`src/rtl/vend_pkg.sv`:
```
// Shared types and constants for the vending dispense arbiter slice.
// States, coin/price constants and small width helpers.
package vend_pkg;

  typedef enum logic [2:0] {
    IDLE,
    DISPENSE,
    PAYOUT,
    DONE,
    FAULT
  } vend_state_t;

  localparam int COIN_UNIT_RS = 5;
  localparam int PRICE_RS     = 20;

  // Counter width able to hold 0..n-1, never narrower than one bit.
  function automatic int cnt_width(input int n);
    return (n > 1) ? $clog2(n) : 1;
  endfunction

  // Largest change count representable in a chg_w-bit field.
  function automatic int max_change_units(input int chg_w);
    return (1 << chg_w) - 1;
  endfunction

  // Rupee value of a change count expressed in hopper coin units.
  function automatic int change_rs(input int units);
    return units * COIN_UNIT_RS;
  endfunction

endpackage

```
`src/rtl/vend_rr_arbiter.sv`:
```
// Combinational round-robin picker: searches from ptr+1 upward (wrapping)
// and reports the first set request as one-hot, index and an any flag.
// The pointer register lives in the parent.
module vend_rr_arbiter
  import vend_pkg::*;
#(
  parameter int NUM_REQ = 4,
  parameter int IDX_W   = cnt_width(NUM_REQ)
) (
  input  logic [NUM_REQ-1:0] req,
  input  logic [IDX_W-1:0]   ptr,
  output logic [NUM_REQ-1:0] onehot,
  output logic [IDX_W-1:0]   index,
  output logic               any
);

  logic [IDX_W-1:0] cand;

  // Walk the requesters in priority order starting just after the last winner.
  always_comb begin
    onehot = '0;
    index  = '0;
    any    = 1'b0;
    cand   = '0;
    for (int k = 1; k <= NUM_REQ; k++) begin
      cand = IDX_W'((int'(ptr) + k) % NUM_REQ);
      if (!any && req[cand]) begin
        any          = 1'b1;
        onehot[cand] = 1'b1;
        index        = cand;
      end
    end
  end

endmodule

```
`src/rtl/vend_dispense_arbiter.sv`:
```
// Shares one dispenser motor and one Rs5 coin hopper among NUM_REQ front-ends.
// A round-robin winner is accepted in IDLE and sequenced DISPENSE -> PAYOUT -> DONE.
// Optional macro VEND_ARB_HOPPER_FAULT_EN adds hopper_empty/fault and a sticky FAULT state.
module vend_dispense_arbiter
  import vend_pkg::*;
#(
  parameter int NUM_REQ     = 4,
  parameter int DISP_CYCLES = 8,
  parameter int COIN_CYCLES = 4,
  parameter int CHG_W       = 2
) (
  input  logic                       clk,
  input  logic                       rst,
  input  logic [NUM_REQ-1:0]         req_valid,
  input  logic [NUM_REQ-1:0]         req_item,
  input  logic [NUM_REQ*CHG_W-1:0]   req_change,
`ifdef VEND_ARB_HOPPER_FAULT_EN
  input  logic                       hopper_empty,
  output logic                       fault,
`endif
  output logic [NUM_REQ-1:0]         req_ready,
  output logic                       motor_on,
  output logic                       hopper_pulse,
  output logic                       busy,
  output logic                       done_valid,
  output logic [$clog2(NUM_REQ)-1:0] done_id
);

  localparam int IDX_W  = $clog2(NUM_REQ);
  localparam int DISP_W = cnt_width(DISP_CYCLES);
  localparam int COIN_W = cnt_width(COIN_CYCLES);

  vend_state_t      state;
  logic [IDX_W-1:0] rr_ptr;
  logic [IDX_W-1:0] cap_id;
  logic [CHG_W-1:0] cap_change;
  logic [CHG_W-1:0] coin_cnt;
  logic [DISP_W-1:0] disp_cnt;
  logic [COIN_W-1:0] phase_cnt;

  logic [NUM_REQ-1:0] win_onehot;
  logic [IDX_W-1:0]   win_idx;
  logic               win_any;
  logic               win_item;
  logic [CHG_W-1:0]   win_change;

  vend_rr_arbiter #(
    .NUM_REQ (NUM_REQ),
    .IDX_W   (IDX_W)
  ) u_rr (
    .req    (req_valid),
    .ptr    (rr_ptr),
    .onehot (win_onehot),
    .index  (win_idx),
    .any    (win_any)
  );

  assign win_item   = req_item[win_idx];
  assign win_change = req_change[win_idx*CHG_W +: CHG_W];

  // The accept strobe exists only while idle; requesters hold their data until they see it.
  always_comb begin
    req_ready = '0;
    if (state == IDLE && win_any) begin
      req_ready = win_onehot;
    end
  end

  // Main sequencer; every coin is scheduled one cycle ahead so hopper_pulse stays registered.
  always_ff @(posedge clk) begin
    if (rst) begin
      state        <= IDLE;
      rr_ptr       <= IDX_W'(NUM_REQ - 1);
      cap_id       <= '0;
      cap_change   <= '0;
      coin_cnt     <= '0;
      disp_cnt     <= '0;
      phase_cnt    <= '0;
      motor_on     <= 1'b0;
      hopper_pulse <= 1'b0;
      busy         <= 1'b0;
      done_valid   <= 1'b0;
      done_id      <= '0;
`ifdef VEND_ARB_HOPPER_FAULT_EN
      fault        <= 1'b0;
`endif
    end else begin
      hopper_pulse <= 1'b0;
      done_valid   <= 1'b0;
      case (state)
        IDLE: begin
          if (win_any) begin
            rr_ptr     <= win_idx;
            cap_id     <= win_idx;
            cap_change <= win_change;
            busy       <= 1'b1;
            if (win_item) begin
              state    <= DISPENSE;
              motor_on <= 1'b1;
              disp_cnt <= DISP_W'(DISP_CYCLES - 1);
            end else if (win_change != '0) begin
`ifdef VEND_ARB_HOPPER_FAULT_EN
              if (hopper_empty) begin
                state    <= FAULT;
                fault    <= 1'b1;
                coin_cnt <= '0;
              end else
`endif
              begin
                state        <= PAYOUT;
                hopper_pulse <= 1'b1;
                coin_cnt     <= win_change - 1'b1;
                phase_cnt    <= COIN_W'(COIN_CYCLES - 1);
              end
            end else begin
              state      <= DONE;
              done_valid <= 1'b1;
              done_id    <= win_idx;
            end
          end
        end
        DISPENSE: begin
          if (disp_cnt == '0) begin
            motor_on <= 1'b0;
            if (cap_change != '0) begin
`ifdef VEND_ARB_HOPPER_FAULT_EN
              if (hopper_empty) begin
                state    <= FAULT;
                fault    <= 1'b1;
                coin_cnt <= '0;
              end else
`endif
              begin
                state        <= PAYOUT;
                hopper_pulse <= 1'b1;
                coin_cnt     <= cap_change - 1'b1;
                phase_cnt    <= COIN_W'(COIN_CYCLES - 1);
              end
            end else begin
              state      <= DONE;
              done_valid <= 1'b1;
              done_id    <= cap_id;
            end
          end else begin
            disp_cnt <= disp_cnt - 1'b1;
          end
        end
        PAYOUT: begin
          if (phase_cnt != '0) begin
            phase_cnt <= phase_cnt - 1'b1;
          end else if (coin_cnt != '0) begin
`ifdef VEND_ARB_HOPPER_FAULT_EN
            if (hopper_empty) begin
              state    <= FAULT;
              fault    <= 1'b1;
              coin_cnt <= '0;
            end else
`endif
            begin
              hopper_pulse <= 1'b1;
              coin_cnt     <= coin_cnt - 1'b1;
              phase_cnt    <= COIN_W'(COIN_CYCLES - 1);
            end
          end else begin
            state      <= DONE;
            done_valid <= 1'b1;
            done_id    <= cap_id;
          end
        end
        DONE: begin
          state <= IDLE;
          busy  <= 1'b0;
        end
        default: begin
          state    <= state;
          motor_on <= 1'b0;
        end
      endcase
    end
  end

endmodule

```
`config.mk`:
```
export PLATFORM = ihp-sg13g2
export DESIGN_NAME = vend_dispense_arbiter
export DESIGN_NICKNAME = d
export VERILOG_FILES = /design/src/rtl/vend_pkg.sv /design/src/rtl/vend_rr_arbiter.sv /design/src/rtl/vend_dispense_arbiter.sv
export SDC_FILE = /design/constraint.sdc
export NUM_CORES = 1
export LEC_CHECK = 0
export ABC_AREA = 1
export BUFFER_PORTS_ARGS = -buffer_cell sg13g2_buf_2
export CELL_PAD_IN_SITES_DETAIL_PLACEMENT = 2
export CELL_PAD_IN_SITES_GLOBAL_PLACEMENT = 2
export CORE_UTILIZATION = 37
export CTS_CLUSTER_DIAMETER = 50
export DETAILED_ROUTE_END_ITERATION = 16
export PLACE_DENSITY = 0.91
export SYNTH_ARGS = -nofsm -noshare
export SYNTH_HDL_FRONTEND = slang
export SYNTH_SLANG_ARGS = --single-unit
export TNS_END_PERCENT = 1
```
`constraint.sdc`:
```
create_clock -name clk -period 2.8 [get_ports clk]
set_input_delay 0.28 -clock clk [delete_from_list [all_inputs] [get_ports clk]]
set_output_delay 0.28 -clock clk [all_outputs]
set_load 0.01 [all_outputs]
```
**Word-level counts from Yosys, hierarchy flattened**

Cells that the tools add are included.

- Bits of input ports: 18
- Word-level logic and storage cells: 170
- Register bits after elaboration: 22

- Reductions and logical operators: 30
- Add/subtract/negate cells: 9
- Muxes and demuxes: 89
- Bitwise gates (word level): 4
- Equality and inequality tests: 16
- Shift operators: 1
- Magnitude comparators: 9

Operators with widths:

| kind | count |
|---|---|
| two-way mux 2 bit | 26 |
| two-way mux 1 bit | 33 |
| != test 2 bit, second input constant | 11 |
| two-way mux 3 bit | 7 |
| two-way mux 4 bit | 5 |
| one-hot mux 2 bit (3 select lines) | 3 |
| AND reduction 8 bit | 2 |
| < comparator 2 x 3 -> 1 bit, second input constant | 5 |
| bitwise OR 4 bit | 3 |
| one-hot mux 3 bit (4 select lines) | 1 |
| nonzero test 2 bit | 6 |
| binary-select mux 1 bit (select 2 bit) | 5 |
| one-hot mux 1 bit (3 select lines) | 3 |
| demux 1 bit (select 2 bit) | 4 |
| >= comparator 2 x 1 -> 1 bit, second input constant | 4 |
| logical AND 1 bit | 8 |
| AND reduction 4 bit | 2 |
| variable part select 8 x 4 -> 2 bit | 1 |
| subtractor 2 x 1 -> 2 bit, second input constant | 4 |
| AND reduction 7 bit | 1 |
| equality test 3 x 2 -> 1 bit, second input constant | 2 |
| zero test 3 bit | 2 |
| one-hot mux 3 bit (2 select lines) | 1 |
| AND reduction 5 bit | 1 |
| 13 further kinds | 18 |

**Depth between registers and ports, before layout**

Gate-level depths: netlist of run 1.

- Depth in word-level cells: 19
- Mapped depth: 21
- Depth with buffers taken out: 20

**Modules after synthesis**

Synthesis of run 1 repeated with hierarchy kept, for this count alone.

- Cells, all modules: 272
- Area total of the unflattened synthesis: 3106.1 sq um

Modules (own cells, without submodules):

| module | area each (sq um) | cells each | instances |
|---|---|---|---|
| vend_dispense_arbiter | 2364.0 | 182 | 1 |
| vend_rr_arbiter | 742.1 | 90 | 1 |

**Worst setup path before layout of run 1**

OpenSTA, ideal clock, no wires.

- Path type: register to register
- Start: register rr_ptr[0]
- End: register coin_cnt[1]
- Period minus slack after synthesis: 1.509 ns
- Data required time: 2.682 ns
- Data arrival time: 1.392 ns
- Path slack: 1.291 ns
- Stages on the path, launching flop included: 20
- Path through: dfrbpq_1 buf_8 xor2_1 inv_2 nand2_2 nand2_2 inv_4 nand2_2 nand2_2 nand2_2 nand2_2 buf_8 nand2b_2 nand3_1 nand2_2 nor2_2 nand2_2 nand2_2 nor2b_1 nor2_1

- Cells in the longest elaborated chain, start to end: 19
- Elaborated cells on any way between the ends: 39
- Classes of those cells: add/sub (5); eq/ne (3); shift (1); mux (22); reduce/logical (8)

RTL lines:

| item | line | source |
|---|---|---|
| start, declared | vend_dispense_arbiter.sv:34 | `logic [IDX_W-1:0] rr_ptr;` |
| start signal, assigned | vend_dispense_arbiter.sv:73 | `rr_ptr <= IDX_W'(NUM_REQ - 1);` |
| start signal, assigned | vend_dispense_arbiter.sv:93 | `rr_ptr <= win_idx;` |
| adder 2 x 1 -> 2 bit | vend_rr_arbiter.sv:26 | `cand = IDX_W'((int'(ptr) + k) % NUM_REQ);` |
| binary-select mux 1 bit (select 2 bit) | vend_rr_arbiter.sv:27 | `if (!any && req[cand]) begin` |
| two-way mux 1 bit (implied by the code) | vend_rr_arbiter.sv:27 |  |
| two-way mux 1 bit | vend_rr_arbiter.sv:27 |  |
| zero test 1 bit | vend_rr_arbiter.sv:27 |  |
| logical AND 1 bit | vend_rr_arbiter.sv:27 |  |
| two-way mux 1 bit | vend_rr_arbiter.sv:27 |  |
| zero test 1 bit | vend_rr_arbiter.sv:27 |  |
| [... 3 more ...] | - |  |
| logical AND 1 bit | vend_rr_arbiter.sv:27 |  |
| two-way mux 2 bit | vend_rr_arbiter.sv:27 |  |
| variable part select 8 x 4 -> 2 bit | vend_dispense_arbiter.sv:59 | `assign win_change = req_change[win_idx*CHG_W +: CHG_W];` |
| subtractor 2 x 1 -> 2 bit | vend_dispense_arbiter.sv:112 | `coin_cnt <= win_change - 1'b1;` |
| two-way mux 2 bit | vend_dispense_arbiter.sv:101 | `end else if (win_change != '0) begin` |
| two-way mux 2 bit | vend_dispense_arbiter.sv:97 | `if (win_item) begin` |
| two-way mux 2 bit | vend_dispense_arbiter.sv:92 | `if (win_any) begin` |
| one-hot mux 2 bit (3 select lines) | vend_dispense_arbiter.sv:90 | `case (state)` |
| end signal, assigned | vend_dispense_arbiter.sv:112 |  |
| end signal, assigned | vend_dispense_arbiter.sv:136 | `coin_cnt <= cap_change - 1'b1;` |
| end signal, assigned | vend_dispense_arbiter.sv:161 | `coin_cnt <= coin_cnt - 1'b1;` |
| end, declared | vend_dispense_arbiter.sv:37 | `logic [CHG_W-1:0] coin_cnt;` |

Several ways; a longest one is shown, not always the timed one. The select of a mux whose other input is x is not followed.
A chain may end at the register's enable or synchronous reset.

**Worst setup path in the final report of run 1**

- Start: register rr_ptr[0]
- End: register done_id[1]

- Cells in the longest elaborated chain, start to end: 17
- Elaborated cells on any way between the ends: 38
- Classes of those cells: add/sub (4); eq/ne (3); shift (1); mux (22); reduce/logical (8)

RTL lines:

| item | line | source |
|---|---|---|
| adder 2 x 1 -> 2 bit | vend_rr_arbiter.sv:26 |  |
| binary-select mux 1 bit (select 2 bit) | vend_rr_arbiter.sv:27 |  |
| two-way mux 1 bit (implied by the code) | vend_rr_arbiter.sv:27 |  |
| two-way mux 1 bit | vend_rr_arbiter.sv:27 |  |
| zero test 1 bit | vend_rr_arbiter.sv:27 |  |
| logical AND 1 bit | vend_rr_arbiter.sv:27 |  |
| two-way mux 1 bit | vend_rr_arbiter.sv:27 |  |
| zero test 1 bit | vend_rr_arbiter.sv:27 |  |
| logical AND 1 bit | vend_rr_arbiter.sv:27 |  |
| two-way mux 1 bit | vend_rr_arbiter.sv:27 |  |
| zero test 1 bit | vend_rr_arbiter.sv:27 |  |
| logical AND 1 bit | vend_rr_arbiter.sv:27 |  |
| two-way mux 2 bit | vend_rr_arbiter.sv:27 |  |
| variable part select 8 x 4 -> 2 bit, or another cell as far along | vend_dispense_arbiter.sv:59 |  |
| nonzero test 2 bit, or another cell as far along | vend_dispense_arbiter.sv:101 |  |
| != test 2 bit (no source line) / two-way mux 2 bit (equally long branches) | - |  |
| AND reduction 8 bit (no source line) / one-hot mux 2 bit (3 select lines) (equally long branches) | - |  |
| end signal, assigned | vend_dispense_arbiter.sv:118 | `done_id <= win_idx;` |
| end signal, assigned | vend_dispense_arbiter.sv:142 | `done_id <= cap_id;` |
| end signal, assigned | vend_dispense_arbiter.sv:167 | `done_id <= cap_id;` |
| end, declared | vend_dispense_arbiter.sv:26 | `output logic [$clog2(NUM_REQ)-1:0] done_id` |

Several ways; a longest one is shown, not always the timed one. The select of a mux whose other input is x is not followed.

==> impl_metrics.csv, run 1 <==
group,metric,value,unit
status,status,"finished clean",
drt,routed_wl,6.913,mm
setup_path,worst-path-max-fanout,8,
synthesis,ys_seq_area_share,33.59,%
cts,insertion_delay,200,ps
sta,clock.fmax,454.4,MHz
drt,vias,1701,
grt,grt_pass1_vias,1908,
cells_and_area,layout_commonest_cell,"nand2_1",
drt,drc,0,
cts,clk_transition_reported_paths,50,ps
sta,tightest_slew,338.7,ps
sta,period_needed,2201,ps
die,io-pin-count,28,
sta,fanout_violations,0,
grt,grt.total_usage,6.328,%
cells_and_area,layoutNonFillerInstCount,318,
place,dpl.hpwl,5.731,mm
place,dp_cells,310,
cts,cts_setup_buffers,0,
cts,h-tree-depth,2,
drt,antenna_left,0,
die,die-area,15870,µm²
setup_path,crit_type,"reg -> reg",
setup_path,reg2regPathDepth,18,
synthesis,synth-seq-cells,21,
cts,cts_tree,"done",
sta,skew,5.653,ps
die,nWellTaps,0,
drt,drt-initial-drc-count,50,
hold_path,hold_depth,2,
sta,fin_crit_sh,78.59,%
hold_path,hold_class,"in -> reg",
grt,antenna_found_initial,0,
grt,grt.overflow.total,0,
die,coreArea,7887,µm²
synthesis,mappedNetlistArea,3063,µm²
cells_and_area,utilization,44.26,%
cts,hold_buffers,0,
setup_path,cp-start-kind,"register",
synthesis,synthTopCellsByArea,"dfrbpq_1 34%, nand2_1 15%, nand3_1 8.9%, a21oi_1 7.1%, nand2_2 6.4%",
setup_path,crit_path_end_kind,"register",
cts,ctsLongestPathBuffers,2,
die,rows,23,
cells_and_area,fill_cells,599,
synthesis,synth_top_cell_by_area,"dfrbpq_1",
synthesis,ys_warn_count,1,
synthesis,syn-mean-instance-area,11.73,µm²
drt,first_pass_iters,4,
place,place_congestion,0.4991,
synthesis,synthesis.instances,261,
sta,hold_viol,0,
cells_and_area,fin_nets,335,
cts,cts_buffers,5,
drt,wl_per_cell,21.74,µm
cells_and_area,n_antenna_cell,0,
setup_path,cp.required,2890,ps
cells_and_area,syn2layout_area_growth,13.98,%
grt,grt_pass1_wl,11.48,mm
die,initial_utilization,38.83,%
sta,finalSetupViolCount,0,
place,numPortBuffers,27,
cts,cts.sinks,21,
setup_path,cp.arrival,2290,ps
drt,metal2Wirelength,4.105,mm
cts,root_buffer,"buf_4",
synthesis,ys_types,24,
cells_and_area,drive_gt1_share,17.92,%
synthesis,yosysTopAreaCellShare,33.59,%
drt,metal3_wirelength,2.755,mm
cts,cts_resized,0,
die,die_w,126.0,µm
drt,dr_wl_metal4,52,µm
drt,routed_via_density,5.349,
die,die_h,126.0,µm
cells_and_area,mostFrequentLayoutCells,"62 x nand2_1, 33 x inv_1, 30 x nand3_1, 27 x buf_2, 26 x nor2_1",
sta,slew_violations,0,
sta,fin_tns_setup,0,ps
sta,rsz0062_at_grt,"no",
sta,relSlewSlack,86.49,%
grt,grt_start_max_net_pins,9,
run,maxCapViolCount,0,
## metal layers
metal   track usage (%)  share of wire (%)
Metal4                0               0.75
Metal2            17.09                 59
Metal5                0                  0
Metal3            9.200                 40
## synth_stat cells
cell type / count
nor3_1: 2
dfrbpq_1: 21
a22oi_1: 4
inv_4: 1
buf_2: 1
buf_1: 1
a21oi_1: 24
o21ai_1: 15
a221oi_1: 3
tiehi: 1
nand2_1: 62
nand2b_2: 2
nor2_1: 26
inv_2: 3
nor2_2: 1
xor2_1: 1
buf_4: 2
buf_8: 3
nand3b_1: 1
inv_1: 30
nand3_1: 30
nor2b_1: 7
nand2b_1: 2
nand2_2: 18
## through the flow
stage          setup slack (ps)  hold slack [ps]  area (µm²)
2_1_floorplan              1291            281.2        3208
3_3_place_gp              703.8            286.1        3402
3_5_place_dp              621.1            294.0        3402
4_1_cts                   597.1            265.5        3491
5_1_grt                   298.0            271.2        3491
6_report                  599.5            265.1        3491
## final cells by class
cell class,count,area (µm²),area share [%]
Multi-Input combinational cell,198,1715,49.12
Clock buffer,5,72.58,2.079
Tie cell,21,152.4,4.366
Timing Repair Buffer,36,310.3,8.888
Clock inverter,3,16.33,0.4678
Inverter,34,196.0,5.613
Sequential cell,21,1029,29.47
## kinds of logic after synthesis
group	count (synthesis)	share of synthesized area, %
compound gates	46	14.39
xor+xnor	1	0.4740
buf+inv	41	10.19
flops	21	33.59
other cells	1	0.2370
simple gates	151	41.12
## critical path, stage by stage, from the launching register on
cell and delay (ps):
dfrbpq_1 230, buf_1 190, xor2_1 270, inv_2 100
nand2_2 60, nand2_2 70, nand2_1 50, nand3_1 180
nand2_2 100, buf_1 180, nand2_1 80, nand3_1 50
nand2_1 120, nor2_1 110, nand2_2 90, nand2_2 60
nand2_1 70, nand2_1 40, nor2_1 40
## worst paths after layout
path         slack (ps)           end          from
max                 600    done_id[1]     rr_ptr[0]
min                 270     cap_id[0]           rst
max reg2reg         600    done_id[1]     rr_ptr[0]
min reg2reg         310  phase_cnt[1]  phase_cnt[1]
## sequential cells by signal (all words and copies together) (netlist names)
register / flops
cap_id: 2
coin_cnt: 2
done_id: 2
motor_on: 1
cap_change: 2
hopper_pulse: 1
phase_cnt: 2
busy: 1
state: 2
done_valid: 1
rr_ptr: 2
disp_cnt: 3
Power of run 1 is not shown: default switching activity piles up to over one toggle a cycle in this logic, so the estimate is an artifact.
==> run 2, diff against run 1 <==
--- a/config.mk
+++ b/config.mk
@@ -5,14 +5,14 @@
 export SDC_FILE = /design/constraint.sdc
 export NUM_CORES = 1
 export LEC_CHECK = 0
-export ABC_AREA = 1
+export ABC_AREA = 0
 export BUFFER_PORTS_ARGS = -buffer_cell sg13g2_buf_2
 export CELL_PAD_IN_SITES_DETAIL_PLACEMENT = 2
 export CELL_PAD_IN_SITES_GLOBAL_PLACEMENT = 2
-export CORE_UTILIZATION = 37
+export CORE_UTILIZATION = 32
 export CTS_CLUSTER_DIAMETER = 50
 export DETAILED_ROUTE_END_ITERATION = 16
-export PLACE_DENSITY = 0.91
+export PLACE_DENSITY = 0.81
 export SYNTH_ARGS = -nofsm -noshare
 export SYNTH_HDL_FRONTEND = slang
 export SYNTH_SLANG_ARGS = --single-unit
==> constraint.sdc (replaced) <==
create_clock -name clk -period 1.8 [get_ports clk]
set_input_delay 0.18 -clock clk [delete_from_list [all_inputs] [get_ports clk]]
set_output_delay 0.18 -clock clk [all_outputs]
set_load 0.01 [all_outputs]
==> impl_metrics.csv, run 2 <==
group,metric,value,unit
status,status,"finished clean",
cts,cts_tree,"done",
hold_path,whs_endpoint,"done_id[1]",
setup_path,r2r_start,"rr_ptr[1]",
grt,grt.total_usage,5.747,%
setup_path,cp.arrival,1700,ps
cts,cts_buffers,5,
setup_path,crit_path_end_kind,"register",
power,pwr_density_cell,700.9,nW/µm²
cells_and_area,fin_nets,257,
cts,hold_buffers,0,
hold_path,holdCritStartpoint,"rst",
cells_and_area,mostFrequentLayoutCells,"29 x buf_2, 24 x nor2_1, 21 x dfrbpq_1, 21 x tiehi, 20 x nand2_1",
cts,clk_transition_reported_paths,50,ps
sta,finalSetupViolCount,0,
sta,relSlewSlack,86.78,%
setup_path,worst-path-max-fanout,6,
drt,routed_wl,6.159,mm
place,dp_cells,232,
setup_path,cp.required,1860,ps
cts,insertion_delay,200,ps
die,rows,23,
synthesis,synth-seq-cells,21,
sta,hold_viol,0,
grt,grt_start_max_net_pins,9,
place,dpl_cell_area,2999,µm²
sta,fin_tns_setup,0,ps
cells_and_area,postLayoutCellArea,3092,µm²
cts,h-tree-depth,2,
die,io-pin-count,28,
sta,skew,9.795,ps
die,die_h,125.1,µm
hold_path,hold_class,"in -> reg",
cts,root_buffer,"buf_4",
die,nWellTaps,0,
synthesis,syn-mean-instance-area,14.43,µm²
die,die-area,15650,µm²
setup_path,reg2reg_setup_slack,150,ps
drt,vias,1427,
power,irDropWorstVdd,3.436,mV
grt,grt_pass1_wl,10.12,mm
setup_path,slowest_stage,"mux4_1",
grt,grt.overflow.total,0,
cts,ctsLongestPathBuffers,2,
setup_path,cp-startpoint,"rr_ptr[1]",
cts,cts_setup_buffers,0,
synthesis,synthesis.instances,180,
drt,drc,0,
cells_and_area,layoutNonFillerInstCount,240,
cells_and_area,layout_commonest_cell,"buf_2",
place,numPortBuffers,27,
setup_path,critical_path.cell_chain,"mux2_1 > a22oi_1 > o21ai_1 > buf_1 > mux4_1 > or2_1 > a21o_1 > a221oi_1",
drt,antenna_left,0,
synthesis,ys_seq_area_share,39.60,%
cells_and_area,syn2layout_area_growth,18.99,%
setup_path,r2r-end,"coin_cnt[1]",
cts,cts.sinks,21,
drt,routed_via_density,5.946,
power,finalPower,2.167,mW
synthesis,synth_commonest_cells,"24 x nor2_1, 21 x dfrbpq_1, 20 x nand2_1",
sta,timing.final.ws_setup,153.7,ps
synthesis,mappedNetlistArea,2598,µm²
setup_path,critical-path-max-stage-delay,340,ps
cts,cts_resized,0,
place,pre_cts_ws,72.07,ps
die,die_w,125.1,µm
cells_and_area,largest_reg_flops,3,
sta,tightest_slew,331.5,ps
setup_path,cp-start-kind,"register",
setup_path,crit_type,"reg -> reg",
sta,period_needed,1646,ps
run,maxCapViolCount,0,
die,initial_utilization,33.29,%
sta,rsz0062_at_grt,"no",
synthesis,synth_top_cell_by_area,"dfrbpq_1",
cells_and_area,regMostFlops,"disp_cnt",
synthesis,synth_most_common_cell,"nor2_1",
grt,grt_pass1_vias,1561,
power,power_leakage,299.1,nW
cells_and_area,drive_gt1_share,15.42,%
cells_and_area,n_antenna_cell,0,
synthesis,ys_types,30,
synthesis,yosys_most_used_dff,"dfrbpq_1",
hold_path,hold_depth,3,
sta,fanout_violations,0,
synthesis,ys_warn_count,1,
grt,antenna_found_initial,0,
drt,wl_per_cell,25.66,µm
sta,clock.fmax,607.4,MHz
place,dpl.hpwl,4.996,mm
die,coreArea,7804,µm²
sta,fin_crit_sh,91.46,%
setup_path,reg2regPathDepth,8,
place,place_congestion,0.4534,
drt,drt-initial-drc-count,122,
drt,first_pass_iters,4,
sta,slew_violations,0,
synthesis,synthTopCellsByArea,"dfrbpq_1 40%, nor2_1 6.7%, a21oi_1 6.3%, o21ai_1 6.3%, nand2_1 5.6%",
synthesis,yosysTopAreaCellShare,39.60,%
[run 2: changes by cell type after synthesis, sizes merged, moves of 4 or more]
cell,previous run,this run
nor4,0,4
or2,0,4
a21oi,24,18
nor3,2,6
nand2,80,20
nand3,30,3
mux2,0,4
inv,34,11
[run 2: worst max path at each step]
stage	to	slack, ps	depth (start not counted)
after floorplan	done_id[0]	360	8
after global placement	coin_cnt[1]	170	9
after detailed placement	coin_cnt[1]	70	9
after CTS	coin_cnt[1]	120	8
after global routing	coin_cnt[1]	40	8
final	coin_cnt[1]	150	8
[run 2: layout make-up]
cell class / count / area [µm²]
Clock buffer: 5 / 72.58
Clock inverter: 3 / 16.33
Fill cell: 550 / 4712
Inverter: 11 / 72.58
Multi-Input combinational cell: 141 / 1421
Sequential cell: 21 / 1029
Tie cell: 21 / 152.4
Timing Repair Buffer: 38 / 328.4
[run 2: worst max-delay path, delay by kind of cell, from the launching register on]
kind            cells  cell delay, ps
compound gates      4             430
buf+inv             1             190
flops               1             220
mux                 2             490
simple gates        1             180
[run 2: per-layer routing]
metal	GRT usage [%]	vias up	part of all wire, %	routed length [µm]
Metal1	-	749	-	-
Metal5	0	-	0	0
Metal2	16.26	652	59	3650
Metal4	0.2740	0	3.1	190
Metal3	7.628	26	38	2318
[run 2: cell families (layout without fill, tap and decap cells)]
logic type | count (synthesis) | count (layout) | synth area share [%]
and+or+nand+nor | 83 | 83 | 27.31
DFF | 21 | 21 | 39.60
muxes | 7 | 7 | 7.193
xor gates and xnor gates | 2 | 2 | 1.117
AOI/OAI and AO/OA | 49 | 49 | 19.06
other | 1 | 21 | 0.2793
buffers and inverters | 17 | 57 | 5.447
[run 2: stage by stage]
| step | hold WS (ps) | utilization (%) |
|---|---|---|
| floorplan | 278.8 | - |
| global placement | 293.4 | 38.43 |
| detailed placement | 304.8 | 38.43 |
| CTS | 223.3 | 39.57 |
| global route | 230.2 | 39.62 |
| finish | 229.8 | 39.62 |
[run 2: power by group]
group,total [mW],internal [mW],switching (mW)
clock,0.226,0.108,0.118
combinational,0.951,0.415,0.536
sequential,0.990,0.882,0.107
No activity file was read; power rests on OpenSTA's default activity.
==> run 3, diff against run 2 <==
--- a/config.mk
+++ b/config.mk
@@ -7,12 +7,13 @@
 export LEC_CHECK = 0
 export ABC_AREA = 0
 export BUFFER_PORTS_ARGS = -buffer_cell sg13g2_buf_2
-export CELL_PAD_IN_SITES_DETAIL_PLACEMENT = 2
-export CELL_PAD_IN_SITES_GLOBAL_PLACEMENT = 2
-export CORE_UTILIZATION = 32
+export CELL_PAD_IN_SITES_DETAIL_PLACEMENT = 1
+export CELL_PAD_IN_SITES_GLOBAL_PLACEMENT = 1
+export CORE_UTILIZATION = 39
 export CTS_CLUSTER_DIAMETER = 50
+export CTS_CLUSTER_SIZE = 5
 export DETAILED_ROUTE_END_ITERATION = 16
-export PLACE_DENSITY = 0.81
+export PLACE_DENSITY = 0.8
 export SYNTH_ARGS = -nofsm -noshare
 export SYNTH_HDL_FRONTEND = slang
 export SYNTH_SLANG_ARGS = --single-unit
==> impl_metrics.csv, run 3 (synthesized netlist as in run 2, its figures left out) <==
group,metric,value,unit
place,pre_cts_ws,170.1,ps
setup_path,worst-path-max-fanout,6,
cells_and_area,layoutNonFillerInstCount,239,
hold_path,hold_class,"in -> reg",
drt,antenna_left,0,
cts,clk_transition_reported_paths,50,ps
cts,ctsLongestPathBuffers,2,
setup_path,crit_path_end_kind,"register",
place,dpl.hpwl,4.371,mm
sta,rsz0062_at_grt,"no",
die,die_w,116.6,µm
cts,cts_buffers,5,
sta,timing.final.ws_setup,162.8,ps
power,irDropWorstVdd,3.768,mV
cells_and_area,largest_reg_flops,3,
cells_and_area,mostFrequentLayoutCells,"29 x buf_2, 24 x nor2_1, 21 x dfrbpq_1, 21 x tiehi, 20 x nand2_1",
cts,root_buffer,"buf_4",
grt,grt.total_usage,5.747,%
sta,fin_crit_sh,90.96,%
drt,drt-initial-drc-count,86,
cells_and_area,n_antenna_cell,0,
place,dp_cells,231,
setup_path,path_buf_inv,2,
grt,antenna_found_initial,0,
cells_and_area,drive_gt1_share,15.48,%
drt,first_pass_iters,4,
sta,period_needed,1637,ps
drt,vias,1400,
cts,cts_tree,"done",
grt,grt_pass1_vias,1463,
place,numPortBuffers,27,
cells_and_area,fin_nets,256,
sta,fanout_violations,0,
cells_and_area,utilization,47.90,%
setup_path,crit_type,"reg -> reg",
setup_path,critical-path-max-stage-delay,310,ps
die,die_h,116.6,µm
grt,grt_start_max_net_pins,9,
sta,worst_hold_slack,163.0,ps
sta,slew_violations,0,
drt,dr_wl_metal4,186,µm
cts,cts.sinks,21,
cts,cts_setup_buffers,0,
drt,metal3_wirelength,2.172,mm
cells_and_area,syn2layout_area_growth,18.72,%
sta,tightest_slew,330.7,ps
setup_path,slowest_stage,"mux4_1",
setup_path,cp.required,1840,ps
drt,metal2Wirelength,3.118,mm
die,rows,21,
sta,clock.fmax,610.8,MHz
sta,relSlewSlack,86.81,%
cells_and_area,seq_area,1029,µm²
drt,drc,0,
die,die-area,13600,µm²
cells_and_area,layout_commonest_cell,"buf_2",
die,coreArea,6439,µm²
status,status,"finished clean",
sta,skew,8.384,ps
setup_path,cp.arrival,1680,ps
sta,hold_viol,0,
die,initial_utilization,40.35,%
place,place_congestion,0.4813,
die,io-pin-count,28,
cells_and_area,postLayoutCellArea,3084,µm²
sta,finalSetupViolCount,0,
place,dpl_cell_area,2994,µm²
setup_path,critPathTopFamily,"compound AO/OA/AOI/OAI gates",
sta,fin_tns_setup,0,ps
setup_path,critical_path.cell_chain,"buf_2 > a22oi_1 > o21ai_1 > buf_2 > mux4_1 > or2_1 > a21o_1 > a221oi_1",
setup_path,cp_common_cell,"buf_2",
drt,wl_per_cell,22.92,µm
drt,routed_via_density,5.858,
grt,grt_pass1_wl,8.906,mm
cells_and_area,multiInputGateArea,1421,µm²
cts,h-tree-depth,2,
cells_and_area,fill_cells,489,
run,maxCapViolCount,0,
power,finalPower,2.138,mW
drt,top_layer,"Metal5",
drt,routed_wl,5.479,mm
power,pwr_density_cell,693.2,nW/µm²
cts,insertion_delay,200,ps
cells_and_area,regMostFlops,"disp_cnt",
power,power_leakage,195.3,nW
grt,grt.overflow.total,0,
setup_path,cp-start-kind,"register",
die,nWellTaps,0,
run 3: cell count changes in the layout (fill, tap and decap cells not counted), sizes merged:
| cell | delta |
|---|---|
| buf | -1 |
run 3: final cells by class:
cell class / instances / area share [%]
multi-input combinational: 141 / 46.06
sequential: 21 / 33.35
timing repair buffer: 37 / 10.41
tie: 21 / 4.941
clock buffer: 5 / 2.353
inverter: 11 / 2.353
clock inverter: 3 / 0.5294
run 3: final timing paths:
kind,start,end,slack [ps],cells after the start
worst max-delay path,rr_ptr[1],coin_cnt[1],160,8
worst min-delay path,rst,cap_change[1],160,2
worst max register to register,rr_ptr[1],coin_cnt[1],160,8
worst min register to register,cap_id[1],cap_id[1],310,2
run 3: power breakdown:
| group | internal (mW) | switching (mW) | total [mW] |
|---|---|---|---|
| sequential | 0.883 | 0.111 | 0.994 |
| clock | 0.107 | 0.111 | 0.219 |
| combinational | 0.414 | 0.511 | 0.925 |
run 3: worst register-to-register path, delay by kind of cell (launching register included):
family	cells	stage delay, ps
AOI/OAI and AO/OA	4	450
buffers and inverters	2	290
DFF	1	260
muxes	1	310
and+or+nand+nor	1	180
run 3: routing by layer:
metal / vias to the layer above / global-route usage [%]
Metal4: 2 / 0.2455
Metal1: 748 / -
Metal2: 617 / 16.06
Metal5: - / 0
Metal3: 33 / 7.850
run 3: timing repair:
item / in CTS / in global routing
endpoints found under the setup margin: 0 / 1
gates resized for setup: 0 / 1
hold buffers: 0 / 0
